==> src/rtl/tt_cdc_fifo.sv <==
`default_nettype none
// ============================================================================
// Module   : tt_cdc_fifo
// Purpose  : FIFO (DEPTH x DATA_W) in a TinyTapeout-style shell. Write and
//            read requests arrive as asynchronous levels. Each one is
//            synchronized and turned into a one-cycle pulse on its rising edge.
// Ports    : clk      - system clock, rising edge
//            rst_n    - asynchronous reset, ACTIVE-HIGH (the _n is historical)
//            ena      - pulse enable; synchronizers keep running when low
//            ui_in    - write data
//            uio_in   - [0] wr_req, [1] rd_req (async levels), [7:2] unused
//            uo_out   - last popped word (registered)
//            uio_out  - [2] full [3] empty [4] overflow [5] underflow
//                       [6] almost_full [7] almost_empty, [1:0] = 0
//            uio_oe   - constant 8'b1111_1100
// Revision : 1.0 - initial release
// ============================================================================
module tt_cdc_fifo #(
  parameter int unsigned DATA_W      = 8,
  parameter int unsigned DEPTH       = 8,  // power of 2
  parameter int unsigned SYNC_STAGES = 2   // must be >= 2
) (
  input  logic              clk,
  input  logic              rst_n,
  input  logic              ena,
  input  logic [DATA_W-1:0] ui_in,
  input  logic [7:0]        uio_in,
  output logic [DATA_W-1:0] uo_out,
  output logic [7:0]        uio_out,
  output logic [7:0]        uio_oe
);

  localparam int unsigned c_PTR_W = $clog2(DEPTH);
  localparam int unsigned c_CNT_W = c_PTR_W + 1;
  localparam logic [c_CNT_W-1:0] c_FULL_CNT = c_CNT_W'(DEPTH);
  localparam logic [c_CNT_W-1:0] c_AF_CNT   = c_CNT_W'(DEPTH - 1);

  // Index 0 = write request, index 1 = read request.
  logic [1:0] w_pulse;

  for (genvar g = 0; g < 2; g++) begin : g_req
    logic [SYNC_STAGES-1:0] r_sync;
    logic                   r_edge;

    always_ff @(posedge clk or posedge rst_n) begin
      if (rst_n) begin
        r_sync <= '0;
        r_edge <= 1'b0;
      end else begin
        r_sync <= {r_sync[SYNC_STAGES-2:0], uio_in[g]};
        r_edge <= r_sync[SYNC_STAGES-1];
      end
    end

    // A long high level gives exactly one pulse. While ena is low the pulse
    // is masked, but the edge flop still advances, so the request is lost.
    assign w_pulse[g] = r_sync[SYNC_STAGES-1] & ~r_edge & ena;
  end

  logic [c_PTR_W-1:0] r_wr_ptr;
  logic [c_PTR_W-1:0] r_rd_ptr;
  logic [c_CNT_W-1:0] r_count;
  logic [DATA_W-1:0]  r_rdata;
  logic               r_overflow;
  logic               r_underflow;
  logic [DATA_W-1:0]  r_mem [DEPTH];

  logic w_full;
  logic w_empty;
  logic w_do_pop;
  logic w_do_push;

  assign w_full  = (r_count == c_FULL_CNT);
  assign w_empty = (r_count == '0);

  // A pop on an empty FIFO is ignored, even when a push happens in the same
  // cycle (no fall-through). A push into a full FIFO succeeds only if a pop
  // frees the slot in the same cycle.
  assign w_do_pop  = w_pulse[1] & ~w_empty;
  assign w_do_push = w_pulse[0] & (~w_full | w_do_pop);

  always_ff @(posedge clk or posedge rst_n) begin
    if (rst_n) begin
      r_wr_ptr    <= '0;
      r_rd_ptr    <= '0;
      r_count     <= '0;
      r_rdata     <= '0;
      r_overflow  <= 1'b0;
      r_underflow <= 1'b0;
    end else begin
      if (w_do_push) begin
        r_wr_ptr <= r_wr_ptr + 1'b1;
      end
      if (w_do_pop) begin
        r_rd_ptr <= r_rd_ptr + 1'b1;
        // When full, rd_ptr == wr_ptr. This reads the old word while the
        // new word is written to the same slot.
        r_rdata  <= r_mem[r_rd_ptr];
      end
      if (w_do_push && !w_do_pop) begin
        r_count <= r_count + 1'b1;
      end else if (w_do_pop && !w_do_push) begin
        r_count <= r_count - 1'b1;
      end
      if (w_pulse[0] && !w_do_push) begin
        r_overflow <= 1'b1;
      end
      if (w_pulse[1] && w_empty) begin
        r_underflow <= 1'b1;
      end
    end
  end

  // Storage has no reset; its contents are don't-care until written.
  always_ff @(posedge clk) begin
    if (w_do_push) begin
      r_mem[r_wr_ptr] <= ui_in;
    end
  end

  assign uo_out  = r_rdata;
  assign uio_out = {(r_count <= c_CNT_W'(1)),
                    (r_count >= c_AF_CNT),
                    r_underflow,
                    r_overflow,
                    w_empty,
                    w_full,
                    2'b00};
  assign uio_oe  = 8'b1111_1100;

  logic w_unused_ok;
  assign w_unused_ok = &{1'b0, uio_in[7:2]};

endmodule
`default_nettype wire

==> config.mk <==
export PLATFORM = asap7
export DESIGN_NAME = tt_cdc_fifo
export DESIGN_NICKNAME = d
export VERILOG_FILES = /design/src/rtl/tt_cdc_fifo.sv
export SDC_FILE = /design/constraint.sdc
export NUM_CORES = 1
export LEC_CHECK = 0
export BUFFER_PORTS_ARGS = -buffer_cell BUFx2_ASAP7_75t_R
export CORE_MARGIN = 0.5
export CORE_UTILIZATION = 40
export CORNER = TC
export CTS_BUF_LIST = BUFx2_ASAP7_75t_R
export CTS_CLUSTER_SIZE = 40
export DETAILED_ROUTE_END_ITERATION = 8
export HOLD_SLACK_MARGIN = 8.0
export PLACE_DENSITY_LB_ADDON = 0.3
export SLEW_MARGIN = 40
export SYNTH_ARGS = -nofsm -noshare
export SYNTH_HDL_FRONTEND = slang
export SYNTH_SLANG_ARGS = --single-unit
==> constraint.sdc <==
# times in ps, capacitances in fF
create_clock -name clk -period 270 [get_ports clk]
set_input_delay 13.5 -clock clk [delete_from_list [all_inputs] [get_ports clk]]
set_output_delay 13.5 -clock clk [all_outputs]
set_load 1 [all_outputs]
Word-level counts from Yosys, hierarchy flattened

Memories as Yosys holds them, arrays and structs flattened. A register that Yosys moved wholly into a read port is not among the register bits.
Cells that the tools add are included.

Flip-flop bits (word level): 18
Bits in writable memories: 64
Bits of input ports: 19
Output and inout port bits: 24
Logic and storage cells: 40
Memories kept: 1

$add $sub $neg: 4
$lt $le $gt $ge: 2
Equal/unequal tests: 1
Muxes and demuxes: 4
Bitwise operators: 11
Reduce and logical (&&, ||, !) cells: 8

Memories:

| name  | words | width | rd ports | clocked after Yosys merged registers in | wr ports | line | RTL |
|---|---|---|---|---|---|---|---|
| r_mem | 8     | 8     | 1        | 1                                       | 1        | 66   | `logic [DATA_W-1:0] r_mem [DEPTH];` |

Operators by type and width:

| kind                                                                              | count |
|---|---|
| 4-bit two-way mux                                                                 | 2 |
| 3-bit by 1-bit adder with 3-bit output (second input constant)                    | 2 |
| 1-bit AND                                                                         | 6 |
| 4-bit by 1-bit adder with 4-bit output (second input constant)                    | 1 |
| 4-bit == test (second input constant)                                             | 1 |
| 4-bit by 3-bit >= comparator with 1-bit output (second input constant)            | 1 |
| 4-bit by 1-bit less-or-equal comparator with 1-bit output (second input constant) | 1 |
| 1-bit logical AND                                                                 | 4 |
| 4-bit zero test                                                                   | 1 |
| 1-bit inverter                                                                    | 4 |
| 4-bit by 1-bit subtractor with 4-bit output (second input constant)               | 1 |
| 1-bit zero test                                                                   | 2 |
| 1-bit two-way mux                                                                 | 2 |
| 2-bit nonzero test                                                                | 1 |
| 1-bit OR                                                                          | 1 |

Depth between registers and ports, before layout

Gate-level depths: netlist of run 1.

Depth in word-level cells: 10
Mapped depth: 8
Depth with buffers taken out: 5

Worst setup path before layout of run 1

Ideal clock, no wire load.

Path kind: reg-to-reg
Start: reg r_count[3]
End: mem r_mem[0][5]
Setup time: 17.1 ps
Arrival time: 253.4 ps
Data required time: 252.9 ps
Slack: -0.5 ps
Cell stages (with the launch flop): 8
Clock period less this slack: 270.5 ps
Cells stage by stage: DFFASRHQNx1 BUFx6f INVx1 AND4x2 AOI211x1 BUFx6f NOR2x1 AO21x2

Cells in the longest elaborated chain, start to end: 7
Elaborated cells on any way between the ends: 9
Those cells by class: 1 x eq/ne; 2 x mux; 5 x bitwise; 1 x reduce/logical

RTL lines:

| element                                   | line | RTL |
|---|---|---|
| start, declared                           | 62   | `logic [c_CNT_W-1:0] r_count;` |
| start signal, assigned                    | 101  | `r_count <= r_count + 1'b1;` |
| start signal, assigned                    | 103  | `r_count <= r_count - 1'b1;` |
| 4-bit zero test                           | 74   | `assign w_empty = (r_count == '0);` |
| 1-bit inverter                            | 79   | `assign w_do_pop = w_pulse[1] & ~w_empty;` |
| 1-bit AND                                 | 79   |  |
| 1-bit OR *                                | 80   | `assign w_do_push = w_pulse[0] & (~w_full \| w_do_pop);` |
| 1-bit AND *                               | 80   |  |
| 1-bit two-way mux *                       | 116  | `if (w_do_push) begin` |
| 1-bit two-way mux (not written as such) * | 117  | `r_mem[r_wr_ptr] <= ui_in;` |
| end, declared                             | 66   |  |

Mark *: on every way between the ends. The rest lies on a longest branch, timed or not.

Worst setup path after layout of run 1

Start: reg r_count[3]
End: mem r_mem[5][4]

The elaborated chain is that of the path after synthesis.

==> results of run 1 <==
==> cell families (layout without fill, tap and decap cells) <==
group,count (synthesis),in the layout
AOI/OAI and AO/OA,124,124
xor gates and xnor gates,5,5
buffers and inverters,68,132
DFF,90,90
other,2,36
and+or+nand+nor,161,162
==> state kept, by name, summed over array words and instances (netlist names) <==
signal and flops:
r_count 4, r_rd_ptr 3, r_wr_ptr 3, uo_out 8, r_mem 64, r_overflow 1
g_req.r_sync 4, r_underflow 1, g_req.r_edge 2
==> final cells by class <==
type,instances,area share
Multi-Input combinational cell,291,0.412
Clock buffer,10,0.0100
Tap cell,92,0.0368
Timing Repair Buffer,93,0.107
Inverter,23,0.0142
Sequential cell,90,0.392
Clock inverter,6,0.00600
Tie cell,36,0.0216
==> power by group through the flow <==
stage / Combinational [mW] / Clock [mW] / Sequential (mW)
6_report: 0.750 / 0.181 / 0.782
5_1_grt: 0.787 / 0.197 / 0.793
4_1_cts: 0.746 / 0.185 / 0.779
3_5_place_dp: 0.731 / 0 / 0.798
3_3_place_gp: 0.724 / 0 / 0.796
2_1_floorplan: 0.651 / 0 / 0.775
==> cells in the final DEF (no fill, tap or decap), drive strengths merged, types with 3 or more instances in the layout <==
cell type,n
AO21,28
BUF,103
NOR2,9
OR2,3
AO211,7
TIEHI,32
INV,29
OR4,10
TIELO,4
NAND2,80
AND2,26
DFFASRHQN,26
XNOR2,5
DFFHQN,64
AOI211,9
AND4,13
OA21,65
OAI22,8
OR3,14
OAI21,7
AND3,4
==> final timing paths <==
kind,cells past startpoint,from,endpoint
hold reg to reg,1,g_req[1].r_sync[0]$_DFF_PP0_,g_req[1].r_sync[1]$_DFF_PP0_
hold / removal,4,ena,r_underflow$_DFFE_PP0P_
max in group asynchronous,6,rst_n,r_wr_ptr[1]$_DFFE_PP0P_
min in group asynchronous,6,rst_n,uo_out[7]$_DFFE_PP0P_
setup / recovery,4,r_count[3]$_DFFE_PP0P_,r_mem[5][4]$_DFFE_PP_
setup reg to reg,4,r_count[3]$_DFFE_PP0P_,r_mem[5][4]$_DFFE_PP_
==> routing by layer <==
layer | part of all wire | GRT usage | vias to the layer above
M7 | 0 | 0 | -
M6 | 0 | 0 | 0
M5 | 0.026 | 0.0282 | 0
M4 | 0.048 | 0.0139 | 37
M3 | 0.51 | 0.163 | 148
M2 | 0.42 | 0.183 | 2247
M1 | - | - | 1653
==> tightest hold or removal path, cell delays in order <==
cell	delay [ps]
BUFx2	15
BUFx2	22
AND3x1	28
AO21x1	26
==> what timing repair did <==
item / CTS / global route
pin swaps: 0 / 4
setup endpoints to repair: 3 / 56
cloned: 0 / 1
setup buffers: 1 / 7
endpoints found under the hold margin: 95 / 0
gates resized for setup: 0 / 5
hold buffers: 39 / 0
==> impl_metrics.csv, run 1 <==
group,metric,value,unit
layout,filler_cell_count,779,
timing,setup_slack,4.35,ps
clock_network,clkLatencyLatePin,69,ps
routing,postRouteAntennaNets,0,
layout,design.final.nets,563,
setup_path,worst-setup-path-type,"flip-flop to flip-flop",
layout,multi_input_comb_area,30.0,sq um
synth,synthTopCellsByCount,"NAND2x1, OA21x2, DFFHQNx1",
synth,synth.yosys.seq_area_share,0.451,
place,placed_cells_incl_taps,577,
global_routing,gr-usage-all-layers,0.0798,
setup_path,timing.critical_path.max_delay_family,"compound AO/OA/AOI/OAI gates",
run_status,status,"finished, final reports clean",
place,placement.setup.worst_slack,2.49,ps
power_and_ir_drop,power.leakage,58.7,nW
timing,hold_viol,0,
power_and_ir_drop,comb_power_share,0.438,
routing,wl_m3,585,um
floorplanning,dieArea,184,sq um
power_and_ir_drop,internal_power,1.12,mW
synth,synthAdderAreaFrac,0,
floorplanning,floorplan.initialDensity,0.406,
clock_network,clock_tree.root_cell,"BUFx2",
power_and_ir_drop,design_power_total,1.71,mW
synth,syn_area_per_cell,0.140,sq um
clock_network,clock_sinks,90,
setup_path,cpMaxStageDelayCell,"DFFASRHQNx1",
clock_network,cts_max_path_buffers,2,
synth,post_synth_num_cell_types,31,
setup_path,crit_required,326,ps
place,buffer_ports.inserted,26,
synth,synth_simple_gate_area_share,0.231,
routing,detail_route.wl_per_cell,1.79,um
synth,ys_warn_count,1,
synth,synth_area_leaders,"DFFHQNx1, DFFASRHQNx1, NAND2x1, OA21x2, AND2x2",
power_and_ir_drop,irDropWorstVdd,4.29,mV
floorplanning,ios,43,
floorplanning,num_rows,46,
synth,synth.most_common_cell,"NAND2x1",
setup_path,worst-r2r-setup-slack,4,ps
synth,synth-compound-area-share,0.226,
floorplanning,die_y,13.6,um
global_routing,grt_start_max_net_pins,27,
timing,timing.final.max_slew_violations,0,
flow_run,maximum_capacitance_violations,0,
routing,wirelength,1.15,mm
synth,synth-seq-cells,90,
routing,drc,0,
clock_network,worst_setup_hold_path_clk_slew,42,ps
synth,main_combinational_cell_family_by_area_after_synthesis,"simple AND/OR/NAND/NOR gates",
place,placed_area,67.4,sq um
timing,setup_tns,0,ps
timing,finalCritPeriodShare,0.984,
setup_path,timing.critical_path.slowest_cell_delay,74,ps
setup_path,timing.critical_path.from_type,"flip-flop",
synth,synthDominantCellAreaShare,0.295,
routing,wl_m4,55,um
power_and_ir_drop,power.share.switching,0.346,
timing,max_slew_margin,0.736,
place,gp_congestion,0.549,
power_and_ir_drop,power.density,23500,nW/um^2
routing,vias,4085,
power_and_ir_drop,switchingPower,0.594,mW
layout,final_cell_count_no_fill,641,
clock_network,cts_buffers,9,
setup_path,crit_buf_inv,1,
routing,drt_iter0_drc,58,
layout,register_area,28.5,sq um
setup_path,critical_path.cell_chain,"INVx1 -> AND4x2 -> AO211x2 -> OA21x2",
synth,asyncSetResetFlopFracSynth,0.289,
layout,layout.core_utilization,0.468,
floorplanning,die_width,13.6,um
routing,m2Wirelength,477,um
global_routing,via_count_of_the_first_global_routing_pass,3871,
timing,finalHoldWorstSlack,15.6,ps
timing,worst_clock_skew,7.47,ps
setup_path,worst-endpoint-arrival,322,ps
timing,worst_slew_pin_slew,84.5,ps
power_and_ir_drop,p_clk_frac,0.106,
global_routing,grt_first_pass_wirelength,1.83,mm
setup_path,crit_fanout,16,
synth,synth_largest_area_cell,"DFFHQNx1",
place,dp.final_hpwl,777,um
global_routing,grt_overflow,0,
synth,synth_cells,450,
clock_network,ctsHtreeMaxLevel,3,
setup_path,timing.critical_path.to_type,"flip-flop",
synth,yosys.area_share.xor_xnor,0.0127,
floorplanning,placeableCoreArea,156,sq um
worst_hold_path,hold_class,"input pin to flip-flop",
timing,finalSetupViolations,0,
synth,postSynth.topFlopCell,"DFFHQNx1",
layout,antenna_cell_count,0,
layout,layout_stage_area_growth_over_the_synthesis_result,15.3,%
timing,achievable-frequency,3.76,GHz
layout,finish.instance_area,72.8,sq um
synth,netlist_area,63.2,sq um
clock_network,tritoncts,"done",
layout,fraction_of_layout_cells_with_a_size_suffix_above_1,0.403,
timing,rsz0062_at_grt,"true",
power_and_ir_drop,power.share.sequential,0.456,
routing,detailed_router_iteration_count_before_antenna_repair,3,
timing,fin_crit,266,ps
routing,route.detailed.vias_per_inst,6.37,
Note: power is estimated with default switching activity, not from simulation.
==> inputs of run 2 (changes only) <==
--- a/config.mk
+++ b/config.mk
@@ -9,3 +9,3 @@
 export CORE_MARGIN = 0.5
-export CORE_UTILIZATION = 40
+export CORE_UTILIZATION = 49
 export CORNER = TC
==> constraint.sdc (replaced) <==
# times in ps, capacitances in fF
create_clock -name clk -period 270 [get_ports clk]
set_input_delay 40.5 -clock clk [delete_from_list [all_inputs] [get_ports clk]]
set_output_delay 40.5 -clock clk [all_outputs]
set_load 1 [all_outputs]
==> run 2 against run 1 <==
The flow now finishes with violations (negative setup slack). Clock skew decreased by 0.20 ps. Flip-flop and latch count unchanged. Wire length increased by 1.2%. Clock-buffer cell count unchanged. Global-route usage increased by 1.5 points. Setup slack got worse by 5.2 ps. Sequential share of layout area increased by 0.27 points. Clock power about the same. Core utilization increased by 11 points. Die area decreased by 17%. Final area decreased by 0.68%. Critical path type is now flip-flop to output port.
==> impl_metrics.csv, run 2 (synthesized netlist as in run 1, its figures left out) <==
group,metric,value,unit
run_status,status,"finished with violations",
run_status,failed_checks,"negative setup slack",
setup_path,timing.critical_path.from_type,"flip-flop",
power_and_ir_drop,irDropWorstVdd,12.0,mV
timing,timing.final.max_slew_violations,0,
layout,register_area,28.5,sq um
floorplanning,placeableCoreArea,125,sq um
worst_hold_path,hold_class,"input pin to async pin",
global_routing,via_count_of_the_first_global_routing_pass,3644,
layout,layout_commonest_cell,"NAND2x1",
power_and_ir_drop,power.share.sequential,0.449,
timing,setup_slack,-0.894,ps
timing,fin_crit,271,ps
setup_path,timing.critical_path.slowest_cell_delay,77,ps
layout,layout.core_utilization,0.579,
power_and_ir_drop,p_clk_frac,0.104,
floorplanning,floorplan.initialDensity,0.506,
layout,design.final.nets,554,
floorplanning,dieArea,153,sq um
layout,largest_register,"r_mem",
timing,worst_slew_pin_slew,82.9,ps
setup_path,worst-r2r-setup-slack,10,ps
power_and_ir_drop,power.density,23900,nW/um^2
routing,vias,4152,
global_routing,grt_start_max_net_pins,33,
place,buffer_ports.inserted,26,
setup_path,cpMaxStageDelayCell,"DFFASRHQNx1",
clock_network,worst_setup_hold_path_clk_slew,42,ps
layout,filler_cell_count,648,
routing,wirelength,1.16,mm
timing,achievable-frequency,3.69,GHz
timing,finalCritPeriodShare,1.00,
clock_network,cts_buffers,9,
timing,finalSetupViolations,1,
routing,drc,0,
power_and_ir_drop,power.leakage,59.8,nW
setup_path,terminus_of_the_critical_flop_to_flop_path,"r_mem[6][7]$_DFFE_PP_",
routing,m2Wirelength,486,um
timing,max_slew_margin,0.741,
setup_path,critical_path.cell_chain,"BUFx3 -> OR3x1 -> NAND2x1 -> BUFx3",
setup_path,startpoint,"r_count[0]$_DFFE_PP0P_",
timing,finalHoldWorstSlack,11.6,ps
floorplanning,die_y,12.4,um
timing,worst_clock_skew,7.28,ps
setup_path,crit-reg2reg-launch,"r_count[3]$_DFFE_PP0P_",
routing,detailed_router_iteration_count_before_antenna_repair,2,
layout,most_used_cells_in_the_layout_excluding_fill_and_tap_cells,"NAND2x1, OA21x2, DFFHQNx1",
routing,wl_m4,95,um
place,gp_congestion,0.555,
setup_path,worst-setup-path-type,"flip-flop to output port",
clock_network,tritoncts,"done",
routing,detail_route.wl_per_cell,1.87,um
setup_path,timing.critical_path.to_type,"output port",
layout,multi_input_comb_area,30.2,sq um
routing,wl_m3,556,um
floorplanning,ios,43,
setup_path,crit_fanout,4,
timing,hold_viol,0,
power_and_ir_drop,switchingPower,0.597,mW
layout,antenna_cell_count,0,
flow_run,maximum_capacitance_violations,0,
clock_network,ctsHtreeMaxLevel,3,
global_routing,grt_first_pass_wirelength,1.81,mm
layout,fraction_of_layout_cells_with_a_size_suffix_above_1,0.394,
routing,route.detailed.vias_per_inst,6.68,
setup_path,worst-endpoint-arrival,230,ps
floorplanning,num_rows,41,
clock_network,clkLatencyLatePin,69,ps
place,dp.final_hpwl,742,um
setup_path,ff2ff_path_depth,6,
layout,layout_stage_area_growth_over_the_synthesis_result,14.5,%
power_and_ir_drop,internal_power,1.13,mW
global_routing,gr-usage-all-layers,0.0948,
layout,finish.instance_area,72.3,sq um
setup_path,timing_endpoint_of_the_critical_path,"uio_out[6]",
setup_path,worst_path_most_repeated_cell,"BUFx3",
floorplanning,die_width,12.4,um
routing,drt_iter0_drc,90,
place,placed_area,67.1,sq um
layout,largest_register_ff_count,64,
global_routing,grt_overflow,0,
power_and_ir_drop,design_power_total,1.73,mW
clock_network,cts_max_path_buffers,2,
routing,postRouteAntennaNets,0,
timing,rsz0062_at_grt,"true",
setup_path,crit_required,230,ps
power_and_ir_drop,power.share.switching,0.345,
power_and_ir_drop,comb_power_share,0.446,
clock_network,clock_tree.root_cell,"BUFx2",
clock_network,clock_sinks,90,
[run 2: stage by stage]
step	worst slack [ps]	cells	setup TNS (ps)
2_1_floorplan	1.75	484	0
3_3_place_gp	3.28	568	0
3_5_place_dp	2.59	568	0
4_1_cts	-2.38	606	-2.38
5_1_grt	-14.9	622	-19.4
6_report	-0.894	622	-0.894
[run 2: metal layers]
metal / share of wire / GRT usage / up-vias
M7: 0 / 0 / -
M6: 0 / 0 / 0
M5: 0.021 / 0.0279 / 0
M4: 0.082 / 0.0241 / 34
M3: 0.48 / 0.175 / 209
M2: 0.42 / 0.243 / 2275
M1: - / - / 1634
[run 2: how the worst min path moves through the flow]
stage / from / to / slack (ps)
after floorplan: uio_in[0] / g_req[0].r_sync[0]$_DFF_PP0_ / 30
after global routing: rst_n / r_underflow$_DFFE_PP0P_ / 8
after detailed placement: uio_in[0] / g_req[0].r_sync[0]$_DFF_PP0_ / 46
after CTS: rst_n / uo_out[3]$_DFFE_PP0P_ / 12
after global placement: uio_in[1] / g_req[1].r_sync[0]$_DFF_PP0_ / 46
final: rst_n / r_underflow$_DFFE_PP0P_ / 12
[run 2: critical path: cells and delay by family (launching register included)]
kind          cells  cell delay (ps)
buf+inv           2               45
simple gates      2               40
flops             1               77
[run 2: timing repair]
action,CTS,global route
cloned,0,1
hold buffers,15,2
gates resized for setup,1,9
pin swaps,0,4
endpoints found under the hold margin,92,2
setup endpoints to repair,12,69
setup buffers,7,14
[run 2: final cells by class]
type / count / area share
clock buffer: 10 / 0.0101
inverter: 23 / 0.0141
clock inverter: 6 / 0.00584
timing repair buffer: 84 / 0.104
sequential: 90 / 0.394
multi-input combinational: 291 / 0.417
tie: 36 / 0.0218
tap: 82 / 0.0331
[run 2: power by group through the flow]
stage | Sequential (mW) | Clock [mW] | Combinational (mW)
final | 0.778 | 0.180 | 0.773
after floorplan | 0.775 | 0 | 0.651
after detailed placement | 0.798 | 0 | 0.730
after global routing | 0.789 | 0.195 | 0.809
after CTS | 0.778 | 0.183 | 0.757
after global placement | 0.795 | 0 | 0.721
==> inputs of run 3 (changes only) <==
- GPL_TIMING_DRIVEN: default -> 0
==> run 3 against run 2 <==
The run still ends with negative setup slack unresolved. Combinational power increased by 6.7%. Register-to-register slack got worse by 18 ps. Cell count increased by 6.3%. Via count increased by 8.1%. Clock-buffer cell count unchanged. Wire length increased by 9.7%. First-iteration DRC count increased by 6.7%. Non-clock buffer count increased by 40. Global-route usage increased by 1.0 points. Largest cell class unchanged. Critical path type unchanged. Critical path depth increased by 2. Sequential power decreased by 1%. Clock power about the same.
==> impl_metrics.csv, run 3 (synthesized netlist as in run 1, its figures left out) <==
group,metric,value,unit
run_status,status,"finished with violations",
run_status,failed_checks,"negative setup slack",
floorplanning,num_rows,41,
layout,largest_register,"r_mem",
layout,layout_commonest_cell,"NAND2x1",
timing,rsz0062_at_grt,"true",
global_routing,grt_overflow,0,
layout,layout_stage_area_growth_over_the_synthesis_result,20.4,%
power_and_ir_drop,power.leakage,68.3,nW
clock_network,ctsHtreeMaxLevel,3,
timing,achievable-frequency,3.43,GHz
floorplanning,ios,43,
clock_network,worst_setup_hold_path_clk_slew,44,ps
power_and_ir_drop,comb_power_share,0.465,
routing,detail_route.wl_per_cell,1.93,um
floorplanning,floorplan.initialDensity,0.506,
power_and_ir_drop,power.share.sequential,0.433,
routing,drc,0,
setup_path,crit-reg2reg-launch,"r_count[3]$_DFFE_PP0P_",
place,gp_congestion,0.568,
worst_hold_path,hold_class,"input pin to flip-flop",
setup_path,terminus_of_the_critical_flop_to_flop_path,"r_mem[7][7]$_DFFE_PP_",
global_routing,via_count_of_the_first_global_routing_pass,3896,
setup_path,timing_endpoint_of_the_critical_path,"uio_out[2]",
setup_path,crit_fanout,3,
power_and_ir_drop,design_power_total,1.77,mW
timing,setup_tns,-288,ps
floorplanning,die_width,12.4,um
setup_path,startpoint,"r_count[3]$_DFFE_PP0P_",
setup_path,worst-setup-path-type,"flip-flop to output port",
power_and_ir_drop,power.density,23300,nW/um^2
power_and_ir_drop,internal_power,1.16,mW
power_and_ir_drop,switchingPower,0.616,mW
clock_network,clkLatencyLatePin,70,ps
place,buffer_ports.inserted,26,
layout,design.final.nets,593,
setup_path,worst-r2r-setup-slack,-8,ps
timing,max_slew_margin,0.604,
power_and_ir_drop,power.share.switching,0.348,
floorplanning,placeableCoreArea,125,sq um
floorplanning,die_y,12.4,um
timing,timing.final.max_slew_violations,0,
routing,drt_iter0_drc,96,
routing,detailed_router_iteration_count_before_antenna_repair,2,
timing,worst_slew_pin_slew,127,ps
clock_network,cts_max_path_buffers,2,
clock_network,cts_buffers,9,
timing,finalSetupViolations,59,
power_and_ir_drop,irDropWorstVdd,11.4,mV
layout,fraction_of_layout_cells_with_a_size_suffix_above_1,0.447,
floorplanning,dieArea,153,sq um
routing,postRouteAntennaNets,0,
clock_network,tritoncts,"done",
setup_path,ff2ff_path_depth,8,
global_routing,gr-usage-all-layers,0.105,
place,dp.final_hpwl,827,um
timing,setup_slack,-21.3,ps
clock_network,clock_tree.root_cell,"BUFx2",
place,placed_cells_incl_taps,592,
routing,vias,4487,
power_and_ir_drop,p_clk_frac,0.101,
global_routing,grt_first_pass_wirelength,1.95,mm
global_routing,grt_start_max_net_pins,27,
setup_path,timing.critical_path.to_type,"output port",
timing,fin_crit,291,ps
layout,most_used_cells_in_the_layout_excluding_fill_and_tap_cells,"NAND2x1, BUFx2, OA21x2",
routing,wirelength,1.28,mm
layout,final_cell_count_no_fill,661,
flow_run,maximum_capacitance_violations,0,
routing,route.detailed.vias_per_inst,6.79,
worst_hold_path,timing.hold.worst.start,"ui_in[0]",
layout,antenna_cell_count,0,
timing,worst_clock_skew,6.82,ps
clock_network,clock_sinks,90,
timing,hold_viol,0,
setup_path,timing.critical_path.from_type,"flip-flop",
setup_path,worst-endpoint-arrival,251,ps
setup_path,crit_required,230,ps
timing,finalCritPeriodShare,1.08,
layout,largest_register_ff_count,64,
==> run 3: how the worst min path moves through the flow <==
stage / endpoint / slack, ps / depth (start not counted)
3_3_place_gp: g_req[1].r_sync[0]$_DFF_PP0_ / 46 / 1
2_1_floorplan: g_req[0].r_sync[0]$_DFF_PP0_ / 30 / 0
4_1_cts: g_req[0].r_sync[0]$_DFF_PP0_ / 10 / 4
6_report: r_mem[3][0]$_DFFE_PP_ / 19 / 3
5_1_grt: r_mem[3][7]$_DFFE_PP_ / 12 / 3
3_5_place_dp: g_req[0].r_sync[0]$_DFF_PP0_ / 46 / 1
==> run 3: per-stage QoR <==
step | area (sq um) | hold WS [ps] | utilization | setup slack (ps)
after global placement | 69.0 | 45.9 | 0.552 | -21.3
after global routing | 76.0 | 12.2 | 0.609 | -32.8
final | 76.0 | 18.6 | 0.609 | -21.3
after CTS | 74.1 | 10.5 | 0.593 | -27.3
after detailed placement | 69.0 | 46.1 | 0.552 | -23.1
after floorplan | 64.7 | 30.1 | - | 1.75
==> run 3: cell type report <==
class / instances / area [sq um]
Buffer: 44 / 4.34
Clock buffer: 10 / 0.729
Clock inverter: 6 / 0.423
Fill cell: 636 / 48.9
Inverter: 23 / 1.08
Multi-Input combinational cell: 290 / 29.9
Sequential cell: 90 / 28.5
Tap cell: 82 / 2.39
Tie cell: 36 / 1.57
Timing Repair Buffer: 80 / 7.06
==> run 3: worst max-delay path, cell delays in order (launching register included) <==
cell	delay (ps)
DFFASRHQNx1	68
BUFx6f	23
INVx2	7
AND4x2	36
BUFx6f	19
BUFx6f	14
BUFx6f	14
==> run 3: timing repair <==
action                                  CTS  global route
endpoints found under the hold margin    92             2
hold buffers                             16             2
gates cloned                              3             3
resized for setup                        30            30
pin swaps                                 5             8
endpoints found under the setup margin   78            78
setup buffers                            19            13
==> run 3: power groups by stage <==
stage	clock (mW)	sequential [mW]	combinational, mW
6_report	0.179	0.768	0.825
5_1_grt	0.192	0.777	0.859
4_1_cts	0.181	0.767	0.783
3_5_place_dp	0	0.784	0.754
3_3_place_gp	0	0.783	0.746
2_1_floorplan	0	0.775	0.651
==> run 3: layer usage <==
metal  track usage  up-vias  wire length [um]
M7               0        -                 0
M6               0        0                 0
M5          0.0353        0                31
M4          0.0191       38               128
M3           0.196      298               608
M2           0.268     2442               507
M1               -     1709                 -
